**src/rtl/display_pkg.sv**
```systemverilog
// display_pkg: shared display constants, scheduler state encoding and
// colour constants used by plot_scheduler and its round-robin arbiter.
//   SCREEN_W / SCREEN_H : visible VGA area in pixels
//   X_W / Y_W / COLOUR_W: default coordinate and colour widths
package display_pkg;

    localparam int SCREEN_W = 160;
    localparam int SCREEN_H = 120;
    localparam int X_W      = 8;
    localparam int Y_W      = 7;
    localparam int COLOUR_W = 3;

    // Scheduler state encoding
    localparam logic [1:0] S_IDLE  = 2'd0;
    localparam logic [1:0] S_LOAD  = 2'd1;
    localparam logic [1:0] S_SWEEP = 2'd2;
    localparam logic [1:0] S_DONE  = 2'd3;

    typedef enum logic [1:0] {
        ST_IDLE  = S_IDLE,
        ST_LOAD  = S_LOAD,
        ST_SWEEP = S_SWEEP,
        ST_DONE  = S_DONE
    } state_e;

    // 3-bit RGB colours
    localparam logic [2:0] COLOUR_BLACK = 3'b000;
    localparam logic [2:0] COLOUR_BLUE  = 3'b001;
    localparam logic [2:0] COLOUR_GREEN = 3'b010;
    localparam logic [2:0] COLOUR_RED   = 3'b100;
    localparam logic [2:0] COLOUR_WHITE = 3'b111;

endpackage

```
**src/rtl/rr_arbiter.sv**
```systemverilog
// rr_arbiter: round-robin winner select for plot_scheduler.
//   clock, reset : system clock, synchronous active-high reset
//   req          : request vector
//   advance      : strobe; pointer moves to (owner+1) mod NUM_REQ
//   owner        : index of the requester that just completed
//   any          : at least one request is pending
//   winner       : first set req bit at or after the pointer (wrapping)
module rr_arbiter #(
    parameter int NUM_REQ = 3,
    parameter int PTR_W   = $clog2(NUM_REQ)
) (
    input  logic               clock,
    input  logic               reset,
    input  logic [NUM_REQ-1:0] req,
    input  logic               advance,
    input  logic [PTR_W-1:0]   owner,
    output logic               any,
    output logic [PTR_W-1:0]   winner
);

    logic [PTR_W-1:0] ptr_r;
    logic [PTR_W-1:0] idx_s;

    // Winner select: scan from the farthest slot back towards the pointer so
    // that the slot closest to the pointer is the last (and winning) write.
    always_comb begin
        any    = 1'b0;
        winner = '0;
        idx_s  = '0;
        for (int i = NUM_REQ - 1; i >= 0; i--) begin
            idx_s = PTR_W'((int'(ptr_r) + i) % NUM_REQ);
            if (req[idx_s]) begin
                any    = 1'b1;
                winner = idx_s;
            end else begin
                any    = any;
                winner = winner;
            end
        end
    end

    // Pointer update on completion of a command
    always_ff @(posedge clock) begin
        if (reset) begin
            ptr_r <= '0;
        end else if (advance) begin
            ptr_r <= (owner == PTR_W'(NUM_REQ - 1)) ? '0 : owner + PTR_W'(1);
        end else begin
            ptr_r <= ptr_r;
        end
    end

endmodule

```
**src/rtl/plot_scheduler.sv**
```systemverilog
// plot_scheduler: shares one VGA plot port between NUM_REQ rectangle-fill
// requesters. Round-robin arbitration, one pixel per clock, done pulse.
//   clock, reset        : system clock, synchronous active-high reset
//   req / req_x / req_y / req_w / req_h / req_colour : packed commands
//   grant, done, busy   : handshake and status (all registered)
//   vga_x, vga_y, vga_colour, vga_plot : pixel port (all registered)
// Optional build macro PLOT_SCHEDULER_CLIP_EN: suppress vga_plot for pixels
// outside SCREEN_W x SCREEN_H; otherwise coordinates wrap and all plot.
module plot_scheduler #(
    parameter int NUM_REQ  = 3,
    parameter int X_W      = display_pkg::X_W,
    parameter int Y_W      = display_pkg::Y_W,
    parameter int COLOUR_W = display_pkg::COLOUR_W
) (
    input  logic                        clock,
    input  logic                        reset,
    input  logic [NUM_REQ-1:0]          req,
    input  logic [NUM_REQ*X_W-1:0]      req_x,
    input  logic [NUM_REQ*Y_W-1:0]      req_y,
    input  logic [NUM_REQ*X_W-1:0]      req_w,
    input  logic [NUM_REQ*Y_W-1:0]      req_h,
    input  logic [NUM_REQ*COLOUR_W-1:0] req_colour,
    output logic [NUM_REQ-1:0]          grant,
    output logic [NUM_REQ-1:0]          done,
    output logic                        busy,
    output logic [X_W-1:0]              vga_x,
    output logic [Y_W-1:0]              vga_y,
    output logic [COLOUR_W-1:0]         vga_colour,
    output logic                        vga_plot
);
    import display_pkg::*;

    localparam int PTR_W = $clog2(NUM_REQ);

    logic [1:0]          state_r;
    logic [PTR_W-1:0]    owner_r;
    logic [X_W-1:0]      x_r, w_r, cx_r;
    logic [Y_W-1:0]      y_r, h_r, cy_r;
    logic [COLOUR_W-1:0] colour_r;
    logic [NUM_REQ-1:0]  grant_r, done_r;
    logic                busy_r, vga_plot_r;
    logic [X_W-1:0]      vga_x_r;
    logic [Y_W-1:0]      vga_y_r;
    logic [COLOUR_W-1:0] vga_colour_r;

    logic                any_s, advance_s, col_last_s, row_last_s, vis_s;
    logic [PTR_W-1:0]    win_s;
    logic [X_W-1:0]      sel_x_s, sel_w_s, nxt_cx_s, base_x_s, off_x_s, pix_x_s;
    logic [Y_W-1:0]      sel_y_s, sel_h_s, nxt_cy_s, base_y_s, off_y_s, pix_y_s;
    logic [COLOUR_W-1:0] sel_colour_s;

    function automatic logic [NUM_REQ-1:0] one_hot(input logic [PTR_W-1:0] idx);
        one_hot = {{(NUM_REQ-1){1'b0}}, 1'b1} << idx;
    endfunction

    assign advance_s = (state_r == S_DONE);

    rr_arbiter #(.NUM_REQ(NUM_REQ), .PTR_W(PTR_W)) u_arb (
        .clock   (clock),
        .reset   (reset),
        .req     (req),
        .advance (advance_s),
        .owner   (owner_r),
        .any     (any_s),
        .winner  (win_s)
    );

    // Owner's command fields, read straight off the request bus in LOAD
    assign sel_x_s      = req_x[owner_r*X_W +: X_W];
    assign sel_y_s      = req_y[owner_r*Y_W +: Y_W];
    assign sel_w_s      = req_w[owner_r*X_W +: X_W];
    assign sel_h_s      = req_h[owner_r*Y_W +: Y_W];
    assign sel_colour_s = req_colour[owner_r*COLOUR_W +: COLOUR_W];

    // Next pixel position; in LOAD the first pixel comes from the bus fields
    always_comb begin
        col_last_s = (cx_r == (w_r - X_W'(1)));
        row_last_s = (cy_r == (h_r - Y_W'(1)));
        if (col_last_s) begin
            nxt_cx_s = '0;
            nxt_cy_s = cy_r + Y_W'(1);
        end else begin
            nxt_cx_s = cx_r + X_W'(1);
            nxt_cy_s = cy_r;
        end
        if (state_r == S_LOAD) begin
            base_x_s = sel_x_s;
            base_y_s = sel_y_s;
            off_x_s  = '0;
            off_y_s  = '0;
        end else begin
            base_x_s = x_r;
            base_y_s = y_r;
            off_x_s  = nxt_cx_s;
            off_y_s  = nxt_cy_s;
        end
    end

`ifdef PLOT_SCHEDULER_CLIP_EN
    logic [X_W:0] sum_x_s;
    logic [Y_W:0] sum_y_s;
    assign sum_x_s = {1'b0, base_x_s} + {1'b0, off_x_s};
    assign sum_y_s = {1'b0, base_y_s} + {1'b0, off_y_s};
    assign vis_s   = (sum_x_s < (X_W+1)'(SCREEN_W)) && (sum_y_s < (Y_W+1)'(SCREEN_H));
    assign pix_x_s = sum_x_s[X_W-1:0];
    assign pix_y_s = sum_y_s[Y_W-1:0];
`else
    // Off-screen coordinates simply wrap
    assign pix_x_s = base_x_s + off_x_s;
    assign pix_y_s = base_y_s + off_y_s;
    assign vis_s   = 1'b1;
`endif

    // Scheduler FSM and registered outputs
    always_ff @(posedge clock) begin
        if (reset) begin
            state_r      <= S_IDLE;
            owner_r      <= '0;
            x_r          <= '0;
            y_r          <= '0;
            w_r          <= '0;
            h_r          <= '0;
            cx_r         <= '0;
            cy_r         <= '0;
            colour_r     <= '0;
            grant_r      <= '0;
            done_r       <= '0;
            busy_r       <= 1'b0;
            vga_x_r      <= '0;
            vga_y_r      <= '0;
            vga_colour_r <= '0;
            vga_plot_r   <= 1'b0;
        end else begin
            case (state_r)
                S_IDLE: begin
                    done_r     <= '0;
                    vga_plot_r <= 1'b0;
                    if (any_s) begin
                        state_r <= S_LOAD;
                        owner_r <= win_s;
                        grant_r <= one_hot(win_s);
                        busy_r  <= 1'b1;
                    end else begin
                        state_r <= S_IDLE;
                        grant_r <= '0;
                        busy_r  <= 1'b0;
                    end
                end
                S_LOAD: begin
                    x_r      <= sel_x_s;
                    y_r      <= sel_y_s;
                    w_r      <= sel_w_s;
                    h_r      <= sel_h_s;
                    colour_r <= sel_colour_s;
                    cx_r     <= '0;
                    cy_r     <= '0;
                    if ((sel_w_s == '0) || (sel_h_s == '0)) begin
                        state_r    <= S_DONE;
                        done_r     <= one_hot(owner_r);
                        vga_plot_r <= 1'b0;
                    end else begin
                        state_r      <= S_SWEEP;
                        vga_x_r      <= pix_x_s;
                        vga_y_r      <= pix_y_s;
                        vga_colour_r <= sel_colour_s;
                        vga_plot_r   <= vis_s;
                    end
                end
                S_SWEEP: begin
                    // cx_r/cy_r track the pixel currently on the port
                    if (col_last_s && row_last_s) begin
                        state_r    <= S_DONE;
                        done_r     <= one_hot(owner_r);
                        vga_plot_r <= 1'b0;
                    end else begin
                        cx_r         <= nxt_cx_s;
                        cy_r         <= nxt_cy_s;
                        vga_x_r      <= pix_x_s;
                        vga_y_r      <= pix_y_s;
                        vga_colour_r <= colour_r;
                        vga_plot_r   <= vis_s;
                    end
                end
                S_DONE: begin
                    state_r    <= S_IDLE;
                    done_r     <= '0;
                    grant_r    <= '0;
                    busy_r     <= 1'b0;
                    vga_plot_r <= 1'b0;
                end
                default: begin
                    state_r    <= S_IDLE;
                    done_r     <= '0;
                    grant_r    <= '0;
                    busy_r     <= 1'b0;
                    vga_plot_r <= 1'b0;
                end
            endcase
        end
    end

    assign grant      = grant_r;
    assign done       = done_r;
    assign busy       = busy_r;
    assign vga_x      = vga_x_r;
    assign vga_y      = vga_y_r;
    assign vga_colour = vga_colour_r;
    assign vga_plot   = vga_plot_r;

endmodule

```
**config.mk**
```make
export PLATFORM = asap7
export DESIGN_NAME = plot_scheduler
export DESIGN_NICKNAME = d
export VERILOG_FILES = /design/src/rtl/display_pkg.sv /design/src/rtl/rr_arbiter.sv /design/src/rtl/plot_scheduler.sv
export SDC_FILE = /design/constraint.sdc
export NUM_CORES = 1
export LEC_CHECK = 0
export ABC_AREA = 1
export BUFFER_PORTS_ARGS = -buffer_cell BUFx2_ASAP7_75t_R
export CORE_MARGIN = 1
export CORE_UTILIZATION = 35
export CORNER = BC
export DETAILED_ROUTE_END_ITERATION = 8
export MAX_ROUTING_LAYER = M5
export PLACE_DENSITY_LB_ADDON = 0.25
export SLEW_MARGIN = 20
export SYNTH_ARGS = -nofsm -noshare
export SYNTH_HDL_FRONTEND = slang
export SYNTH_SLANG_ARGS = --single-unit
```
**constraint.sdc**
```tcl
# times in ps, capacitances in fF
create_clock -name clock -period 330 [get_ports clock]
set_clock_uncertainty 20 [all_clocks]
set_input_delay 16.5 -clock clock [delete_from_list [all_inputs] [get_ports clock]]
set_output_delay 16.5 -clock clock [all_outputs]
set_load 1 [all_outputs]
```
==> key figures, run 1 <==
Drt
  • TritonRoute pass-1 iters: 4
  • Final wirelength: 2130 um
  • Antenna Nets Post-Route: 0
  • DRC: 0
  • Starting DRC count in detailed routing: 138
  • Avg WL per Cell: 1.82 um
  • Vias after detailed routing: 7321
  • Vias per cell: 6.28

CTS
  • TritonCTS Sinks: 80
  • CTS tree: built
  • CTS clk-pin slew, worst paths: 22 ps
  • Root Driver: BUFx4
  • CTS buffer count: 9
  • Clock Latency Late Sink: 49 ps
  • CTS Buffer Depth: 2
  • Htree depth: 3

Global routing
  • Global route total overflow: 0
  • Largest net degree at the start of global routing: 34
  • All-Layer GR Usage: 0.107
  • Global-route wire length before repair: 3370 um
  • Vias in the first global route: 7324

Status
  • Status: finished, violations left
  • Failing checks: negative setup slack

Setup path
  • Critical path class: reg2reg
  • CP Max Fanout: 6
  • CP endpoint kind: flop
  • WP data required: 353 ps
  • Setup crit start kind: flop
  • Data arrival time of the worst path: 357 ps

Synthesis
  • Sequential area share after synthesis: 0.271
  • Count leader, synth: INVx1
  • Top cell type's share of synthesized area: 0.271
  • Ys flop type: DFFHQNx1
  • Synth area leaders: DFFHQNx1, AOI21x1, AO21x1
  • YS warnings: 1
  • Number of synthesized register bits: 80
  • Post-synth cell types: 40
  • Mapped cell area: 86.0 um2
  • Mapped Avg Cell Area: 0.121 um2
  • Post-synth top area cell: DFFHQNx1
  • Mapped Cells: 709
  • Synth async-reset ratio: 0
  • Syn nets: 815
  • Synth cell count leaders: INVx1, DFFHQNx1, AO21x1

Final layout
  • Layout Cells excl Fill: 1165
  • Synth-to-Final Area Change: 38.4%
  • Diodes inserted: 0
  • Final nets: 1152
  • Final Util: 0.495
  • Share of cells above drive strength 1: 0.518

Floorplanning
  • Die Height: 17.7 um
  • Die W: 17.7 um
  • I/O pins: 130
  • Initial Util: 0.358
  • Core area: 240 um2
  • Die area: 312 um2
  • Site Rows: 57

STA
  • Final worst-path cycle share: 1.01
  • RSZ-0062 raised after global routing: yes
  • Max Fclk: 2.99 GHz
  • Post-layout min period: 334 ps
  • Relative slew slack: 0.690
  • Final Hold Fails: 0
  • Final worst setup slack: -4.20 ps
  • Worst-margin pin slew: 99.1 ps
  • Count of final max-slew check failures: 0
  • # setup viols final: 14

Placement
  • Placer congestion estimate: 0.613
  • HPWL after detailed placement: 1530 um
  • Dpl cells: 981
  • # port buffers: 129
  • Placement Setup Slack: -19.2 ps

Run
  • Maxcap violations: 0

Worst hold path
  • Hold/Removal Path Class: in2reg

Power and ir drop
  • Power Internal: 2.15 mW
  • Switching part of the total: 0.424
  • Peak VDD IR: 8680 uV
  • Clock power frac: 0.079
  • Leak pwr: 77.7 nW
  • Reg power frac: 0.194
  • PwrDens: 31400 mW/mm2
  • Combinational power share: 0.727
  • P_sw: 1.58 mW
  • Total power draw: 3.73 mW
==> layer usage <==
layer,global-route usage,vias up,wire length [um]
M1,-,3049,-
M2,0.173,3856,840
M3,0.175,317,1060
M4,0.0169,99,113
M5,0.0310,0,111
M6,-,0,0
M7,-,-,0
==> cells by family (layout without fill, tap and decap cells) <==
| kind of cell | count (synthesis) | count (layout) | synth area share |
|---|---|---|---|
| fa+ha+maj | 3 | 3 | 0.00627 |
| buf+inv | 137 | 479 | 0.0885 |
| simple gates | 213 | 213 | 0.244 |
| xor+xnor | 42 | 42 | 0.0785 |
| flops | 80 | 80 | 0.271 |
| compound gates | 234 | 234 | 0.312 |
==> power by group through the flow <==
stage / clock network, mW / logic (mW) / registers [mW]
6_report: 0.294 / 2.71 / 0.725
5_1_grt: 0.308 / 2.84 / 0.734
4_1_cts: 0.299 / 2.55 / 0.725
3_5_place_dp: 0 / 2.32 / 0.740
3_3_place_gp: 0 / 2.32 / 0.740
2_1_floorplan: 0 / 1.90 / 0.728
==> layout by cell type (no fill, tap or decap), types with 15 or more instances in the layout <==
cell type / n
BUFx2: 278
INVx1: 89
DFFHQNx1: 78
BUFx3: 70
AO21x1: 68
NAND2x1: 57
AOI21x1: 56
AND3x1: 37
XOR2x2: 33
AND2x2: 32
NOR2x1: 32
OA21x2: 26
OAI21x1: 22
AO22x1: 19
AOI221x1: 15
BUFx6f: 15
==> through the flow <==
stage,instance area [um2],hold slack (ps),setup TNS [ps]
after floorplan,86.2,2.55,-80.6
after global placement,102,16.0,-43.8
after detailed placement,102,16.0,-58.4
final,119,1.62,-29.6
after CTS,116,0.757,-22.7
after global routing,119,0.934,-269
==> layout make-up <==
class | instances | area [um2]
clock buffer | 13 | 1.82
sequential | 80 | 23.4
tap | 114 | 3.32
multi-input combinational | 492 | 56.3
fill | 1286 | 121
timing repair buffer | 368 | 29.4
inverter | 95 | 4.27
clock inverter | 3 | 0.525
==> worst max-delay path, cell delays in order (launching register included) <==
cell	delay [ps]
DFFHQNx2	53
NAND2x2	24
BUFx3	19
NOR3x1	9
OAI21x1	15
NAND2x2	12
NAND3x2	18
BUFx6f	16
OAI21x1	9
NAND3x1	17
NOR2x1	15
FAx1	18
INVx1	13
NAND2x1	16
OAI21x1	11
XOR2x2	26
OA21x2	14
==> worst paths after layout <==
path | startpoint | slack [ps] | depth (start not counted) | endpoint
worst min register to register | vga_y[1] | 16 | 1 | vga_y[1]
worst max register to register | w_r[1] | -4 | 16 | vga_y[4]
worst max-delay path | w_r[1] | -4 | 16 | vga_y[4]
worst min-delay path | req_y[13] | 2 | 6 | vga_y[6]
==> sequential cells by signal (all words and copies together), names as in the netlist <==
| name | count |
|---|---|
| vga_x | 8 |
| u_arb.ptr_r | 2 |
| cx_r | 8 |
| done | 3 |
| busy | 1 |
| x_r | 8 |
| owner_r | 2 |
| vga_plot | 1 |
| w_r | 8 |
| h_r | 7 |
| cy_r | 7 |
| y_r | 7 |
| state_r | 2 |
| vga_y | 7 |
| colour_r | 3 |
| vga_colour | 3 |
| grant | 3 |
==> what timing repair did <==
item                       CTS  global route
hold endpoints to repair    48             0
pin swaps                    6            39
setup endpoints to repair    9            11
resized for setup            2            31
cloned                       0             3
setup buffers                1            14
hold buffers               151             0
(Power assumes the default switching activity.)
==> run 2, diff against run 1 <==
REMOVE_ABC_BUFFERS = 1   (was not set)
==> run 2 against run 1 <==
- the flow still finishes with violations (negative setup slack)
- global-route usage is 0.36 points lower
- final cell count is 1.4% lower
- die area stayed put
- sequential cell count stayed put
- routed wire length is 4.8% lower
- sequential power is 2% lower
- first-iteration DRC count is 30% lower
- critical path depth is 2 higher
- register-to-register slack hardly changed
- count of clock-buffer cells in the layout stayed put
- combinational power is 7% lower
==> key figures, run 2 (synthesis gave the netlist of run 1 again) <==
Status
  • Status: finished, violations left
  • Failing checks: negative setup slack

Power and ir drop
  • P_sw: 1.51 mW
  • Reg power frac: 0.200
  • PwrDens: 30800 mW/mm2
  • Combinational power share: 0.707
  • Leak pwr: 74.6 nW
  • Switching part of the total: 0.423
  • Peak VDD IR: 9200 uV
  • Power Internal: 2.06 mW
  • Clock power frac: 0.092

Drt
  • Avg WL per Cell: 1.76 um
  • Vias per cell: 6.27
  • Starting DRC count in detailed routing: 97
  • M3 Wirelength: 913 um
  • DRC: 0
  • Vias after detailed routing: 7202
  • Antenna Nets Post-Route: 0
  • M2 wire length: 898 um
  • TritonRoute pass-1 iters: 3
  • M4 wire length: 170 um
  • Final wirelength: 2020 um

STA
  • Post-layout min period: 336 ps
  • Count of final max-slew check failures: 0
  • Worst-margin pin slew: 116 ps
  • Final Hold Fails: 0
  • Max Fclk: 2.98 GHz
  • RSZ-0062 raised after global routing: yes
  • Final worst-path cycle share: 1.02
  • # setup viols final: 5
  • Relative slew slack: 0.637
  • Final worst setup slack: -5.56 ps
  • Hold slack: 1.80 ps

Global routing
  • Vias in the first global route: 6926
  • Global route total overflow: 0
  • Global-route wire length before repair: 3300 um
  • All-Layer GR Usage: 0.103
  • Largest net degree at the start of global routing: 38

Setup path
  • Buf/Inv on CP: 3
  • FF-to-FF path depth: 18
  • Worst path max stage delay: 49 ps
  • CP delay by family, top: simple AND/OR/NAND/NOR gates
  • Critical-path cell list: BUFx3, XOR2x2, NAND2x1, NAND2x1, OAI21x1, NOR2x2, NAND3x2, NOR2x2, NOR2x1, NAND3x1, INVx1, FAx1, INVx1, NAND3x1, AOI21x1, AOI21x1, XOR2x2, AOI21x1
  • Worst reg-to-reg setup slack: -6 ps
  • Critical Path Start: w_r[1]
  • Critical path class: reg2reg
  • Data arrival time of the worst path: 356 ps
  • Stages on worst setup path: 18
  • WP data required: 350 ps
  • RR Endpoint: vga_x[6]
  • CP endpoint kind: flop
  • CP Max Fanout: 4
  • Worst setup endpoint: vga_x[6]
  • Slowest CP cell: DFFHQNx1
  • Crit Reg-Reg Startpoint: w_r[1]
  • CP dominant cell by count: AOI21x1
  • Setup crit start kind: flop

Worst hold path
  • Hold/Removal Path Class: in2reg
  • Min-Delay Path Depth: 4

CTS
  • CTS tree: built
  • CTS clk-pin slew, worst paths: 20 ps
  • Clock Latency Late Sink: 51 ps
  • CTS buffer count: 9
  • Htree depth: 3
  • Root Driver: BUFx4
  • TritonCTS Sinks: 80
  • CTS Buffer Depth: 2

Floorplanning
  • Core area: 240 um2
  • Die W: 17.7 um
  • Site Rows: 57
  • I/O pins: 130
  • Initial Util: 0.358
  • Die Height: 17.7 um
  • Die area: 312 um2

Placement
  • Placer congestion estimate: 0.627
  • HPWL after detailed placement: 1470 um
  • DP Area: 102 um2
  • Dpl cells: 976
  • # port buffers: 129

Final layout
  • Commonest non-fill, non-tap cells in the layout: BUFx2, INVx1, DFFHQNx1
  • Commonest non-fill, non-tap cell in the layout: BUFx2
  • Share of cells above drive strength 1: 0.494
  • Diodes inserted: 0
  • Design Area, Final: 116 um2
  • Layout Cells excl Fill: 1149
  • Synth-to-Final Area Change: 34.6%
  • Final nets: 1136

Run
  • Maxcap violations: 0
[run 2: timing repair]
action                                 CTS  global route
endpoints found under the hold margin   44             0
pin swaps                               19             4
gates resized for setup                  5             0
hold buffers                           148             0
setup endpoints to repair               16            23
setup buffers                            6             3
[run 2: tightest hold or removal path, delay by kind of cell]
kind,cells,cell delay [ps]
AOI/OAI and AO/OA,2,39
and+or+nand+nor,1,19
buffers and inverters,1,10
[run 2: how the worst min path moves through the flow]
stage	from	endpoint	slack [ps]
after floorplan	reset	cy_r[1]	-9
after global placement	vga_y[1]	vga_y[1]	16
after detailed placement	vga_y[1]	vga_y[1]	16
after CTS	req_y[8]	y_r[1]	0.01
after global routing	req_y[8]	y_r[1]	0.7
final	req_y[8]	y_r[1]	2
[run 2: final cells by class]
class                           instances  area (um2)
Fill cell                            1274         124
Multi-Input combinational cell        492        55.2
Timing Repair Buffer                  352        27.3
Sequential cell                        80        23.3
Inverter                               95        4.21
Tap cell                              114        3.32
Clock buffer                           13        2.14
Clock inverter                          3       0.292
[run 2: routing by layer]
layer  vias to the layer above  track usage  share of wire
M7                           -            -              0
M6                           0            -              0
M5                           0       0.0177          0.021
M4                          46       0.0268          0.084
M3                         317        0.151           0.45
M2                        3819        0.190           0.44
M1                        3020            -              -
[run 2: through the flow]
step | TNS (ps) | util | setup WS [ps] | total power [mW]
after floorplan | -11452 | - | -262 | 2.57
after global placement | -47.3 | 0.423 | -7.13 | 3.02
after detailed placement | -108 | 0.423 | -11.7 | 3.02
after CTS | -36.3 | 0.481 | -8.37 | 3.57
after global routing | -183 | 0.482 | -19.0 | 3.71
final | -18.1 | 0.482 | -5.56 | 3.56
[run 2: power groups by stage]
stage / combinational, mW / sequential [mW] / clock (mW)
after global routing: 2.65 / 0.723 / 0.342
after floorplan: 1.81 / 0.756 / 0
after CTS: 2.52 / 0.715 / 0.330
after global placement: 2.29 / 0.732 / 0
after detailed placement: 2.29 / 0.732 / 0
final: 2.52 / 0.714 / 0.329
==> run 3, diff against run 2 <==
CELL_PAD_IN_SITES_DETAIL_PLACEMENT = 1   (was not set)
CELL_PAD_IN_SITES_GLOBAL_PLACEMENT = 1   (was not set)
==> run 3 against run 2 <==
- the flow still finishes with violations (negative setup slack)
- routed wire length rose by 13%
- sequential share of layout area fell by 0.29 points
- setup slack got worse by 0.14 ps
- critical endpoint is now vga_y[4]
- largest cell class unchanged
==> key figures, run 3 (synthesis gave the netlist of run 1 again) <==
Setup path
  • Setup crit start kind: flop
  • Crit Reg-Reg Startpoint: w_r[2]
  • FF-to-FF path depth: 17
  • CP endpoint kind: flop
  • CP Max Fanout: 4
  • Worst reg-to-reg setup slack: -6 ps
  • Critical Path Start: w_r[2]
  • Critical path class: reg2reg
  • WP data required: 351 ps
  • Data arrival time of the worst path: 357 ps
  • RR Endpoint: vga_y[4]

CTS
  • TritonCTS Sinks: 80
  • CTS Buffer Depth: 2
  • Clock Latency Late Sink: 49 ps
  • CTS buffer count: 9
  • Htree depth: 3
  • Root Driver: BUFx4
  • CTS tree: built
  • CTS clk-pin slew, worst paths: 19 ps

Drt
  • Top routing layer used: M5
  • TritonRoute pass-1 iters: 4
  • M3 Wirelength: 1150 um
  • Vias per cell: 6.31
  • Antenna Nets Post-Route: 0
  • DRC: 0
  • Starting DRC count in detailed routing: 70
  • M4 wire length: 117 um
  • Vias after detailed routing: 7300
  • Final wirelength: 2280 um
  • M2 wire length: 972 um
  • Avg WL per Cell: 1.97 um

STA
  • TNS Setup: -13.8 ps
  • # setup viols final: 6
  • Relative slew slack: 0.709
  • Max Fclk: 2.98 GHz
  • Final Hold Fails: 0
  • Worst-margin pin slew: 93.1 ps
  • Final worst-path cycle share: 1.02
  • Final worst setup slack: -5.70 ps
  • Post-layout min period: 336 ps
  • Count of final max-slew check failures: 0
  • RSZ-0062 raised after global routing: yes
  • Hold slack: 3.18 ps

Final layout
  • Share of cells above drive strength 1: 0.505
  • Layout Cells excl Fill: 1156
  • Design Area, Final: 118 um2
  • Synth-to-Final Area Change: 36.7%
  • Final Util: 0.490
  • Commonest non-fill, non-tap cells in the layout: BUFx2, INVx1, DFFHQNx1
  • Final nets: 1145
  • Diodes inserted: 0
  • Commonest non-fill, non-tap cell in the layout: BUFx2

Status
  • Status: finished, violations left
  • Failing checks: negative setup slack

Floorplanning
  • I/O pins: 130
  • Core area: 240 um2
  • Initial Util: 0.358
  • Die W: 17.7 um
  • Site Rows: 57
  • Die area: 312 um2
  • Die Height: 17.7 um

Placement
  • Placer congestion estimate: 0.615
  • Dpl cells: 984
  • DP Area: 103 um2
  • HPWL after detailed placement: 1660 um
  • # port buffers: 129
  • Placement Setup Slack: -16.7 ps

Power and ir drop
  • Total power draw: 3.70 mW
  • Leak pwr: 77.1 nW
  • Peak VDD IR: 7620 uV
  • PwrDens: 31500 mW/mm2

Run
  • Maxcap violations: 0

Global routing
  • Largest net degree at the start of global routing: 33
  • Vias in the first global route: 7416
  • Global route total overflow: 0
  • Global-route wire length before repair: 3640 um
  • All-Layer GR Usage: 0.114

Worst hold path
  • Hold Crit Start: req_y[13]
  • Hold/Removal Path Class: in2reg
  • WHS Endpoint: vga_y[6]
  • Min-Delay Path Depth: 6
==> run 3: final cells by class <==
| cell class | count | area, um2 |
|---|---|---|
| Fill cell | 1717 | 123 |
| Multi-Input combinational cell | 492 | 55.7 |
| Timing Repair Buffer | 361 | 28.8 |
| Sequential cell | 80 | 23.3 |
| Inverter | 95 | 4.26 |
| Tap cell | 114 | 3.32 |
| Clock buffer | 14 | 2.14 |
==> run 3: timing repair <==
action,4_1_cts,5_1_grt
hold buffers,138,0
resized for setup,11,11
gates cloned,0,1
setup buffers,6,13
endpoints found under the hold margin,45,0
pin swaps,11,13
endpoints found under the setup margin,7,22
==> run 3: worst max-delay path by stage <==
| stage | to | cells past startpoint | slack [ps] |
|---|---|---|---|
| 2_1_floorplan | vga_y[4] | 11 | -262 |
| 3_5_place_dp | vga_y[4] | 16 | -17 |
| 5_1_grt | vga_y[4] | 17 | -19 |
| 3_3_place_gp | vga_y[4] | 16 | -8 |
| 4_1_cts | vga_y[4] | 17 | -6 |
| 6_report | vga_y[4] | 17 | -6 |
==> run 3: where the power goes <==
part           internal [mW]  total [mW]  switching (mW)
combinational           1.35        2.68            1.32
sequential             0.623       0.722          0.0985
clock                  0.167       0.297           0.130
==> run 3: layer usage <==
| metal | vias up | GRT usage |
|---|---|---|
| M1 | 3034 | - |
| M2 | 3958 | 0.194 |
| M3 | 262 | 0.188 |
| M4 | 46 | 0.0246 |
| M5 | 0 | 0.0154 |
| M6 | 0 | - |
| M7 | - | - |
==> run 3: worst max-delay path: stages, from the launching register on <==
cell	delay, ps
DFFHQNx1	46
NAND2x2	21
BUFx6f	17
OAI21x1	9
INVx1	10
OAI21x1	9
NAND2x1	19
OAI21x1	16
NOR2x2	14
NAND3x1	11
NAND3x1	19
NOR2x1	16
FAx1	19
INVx1	13
NAND2x1	14
OAI21x1	12
XOR2x2	26
OA21x2	15
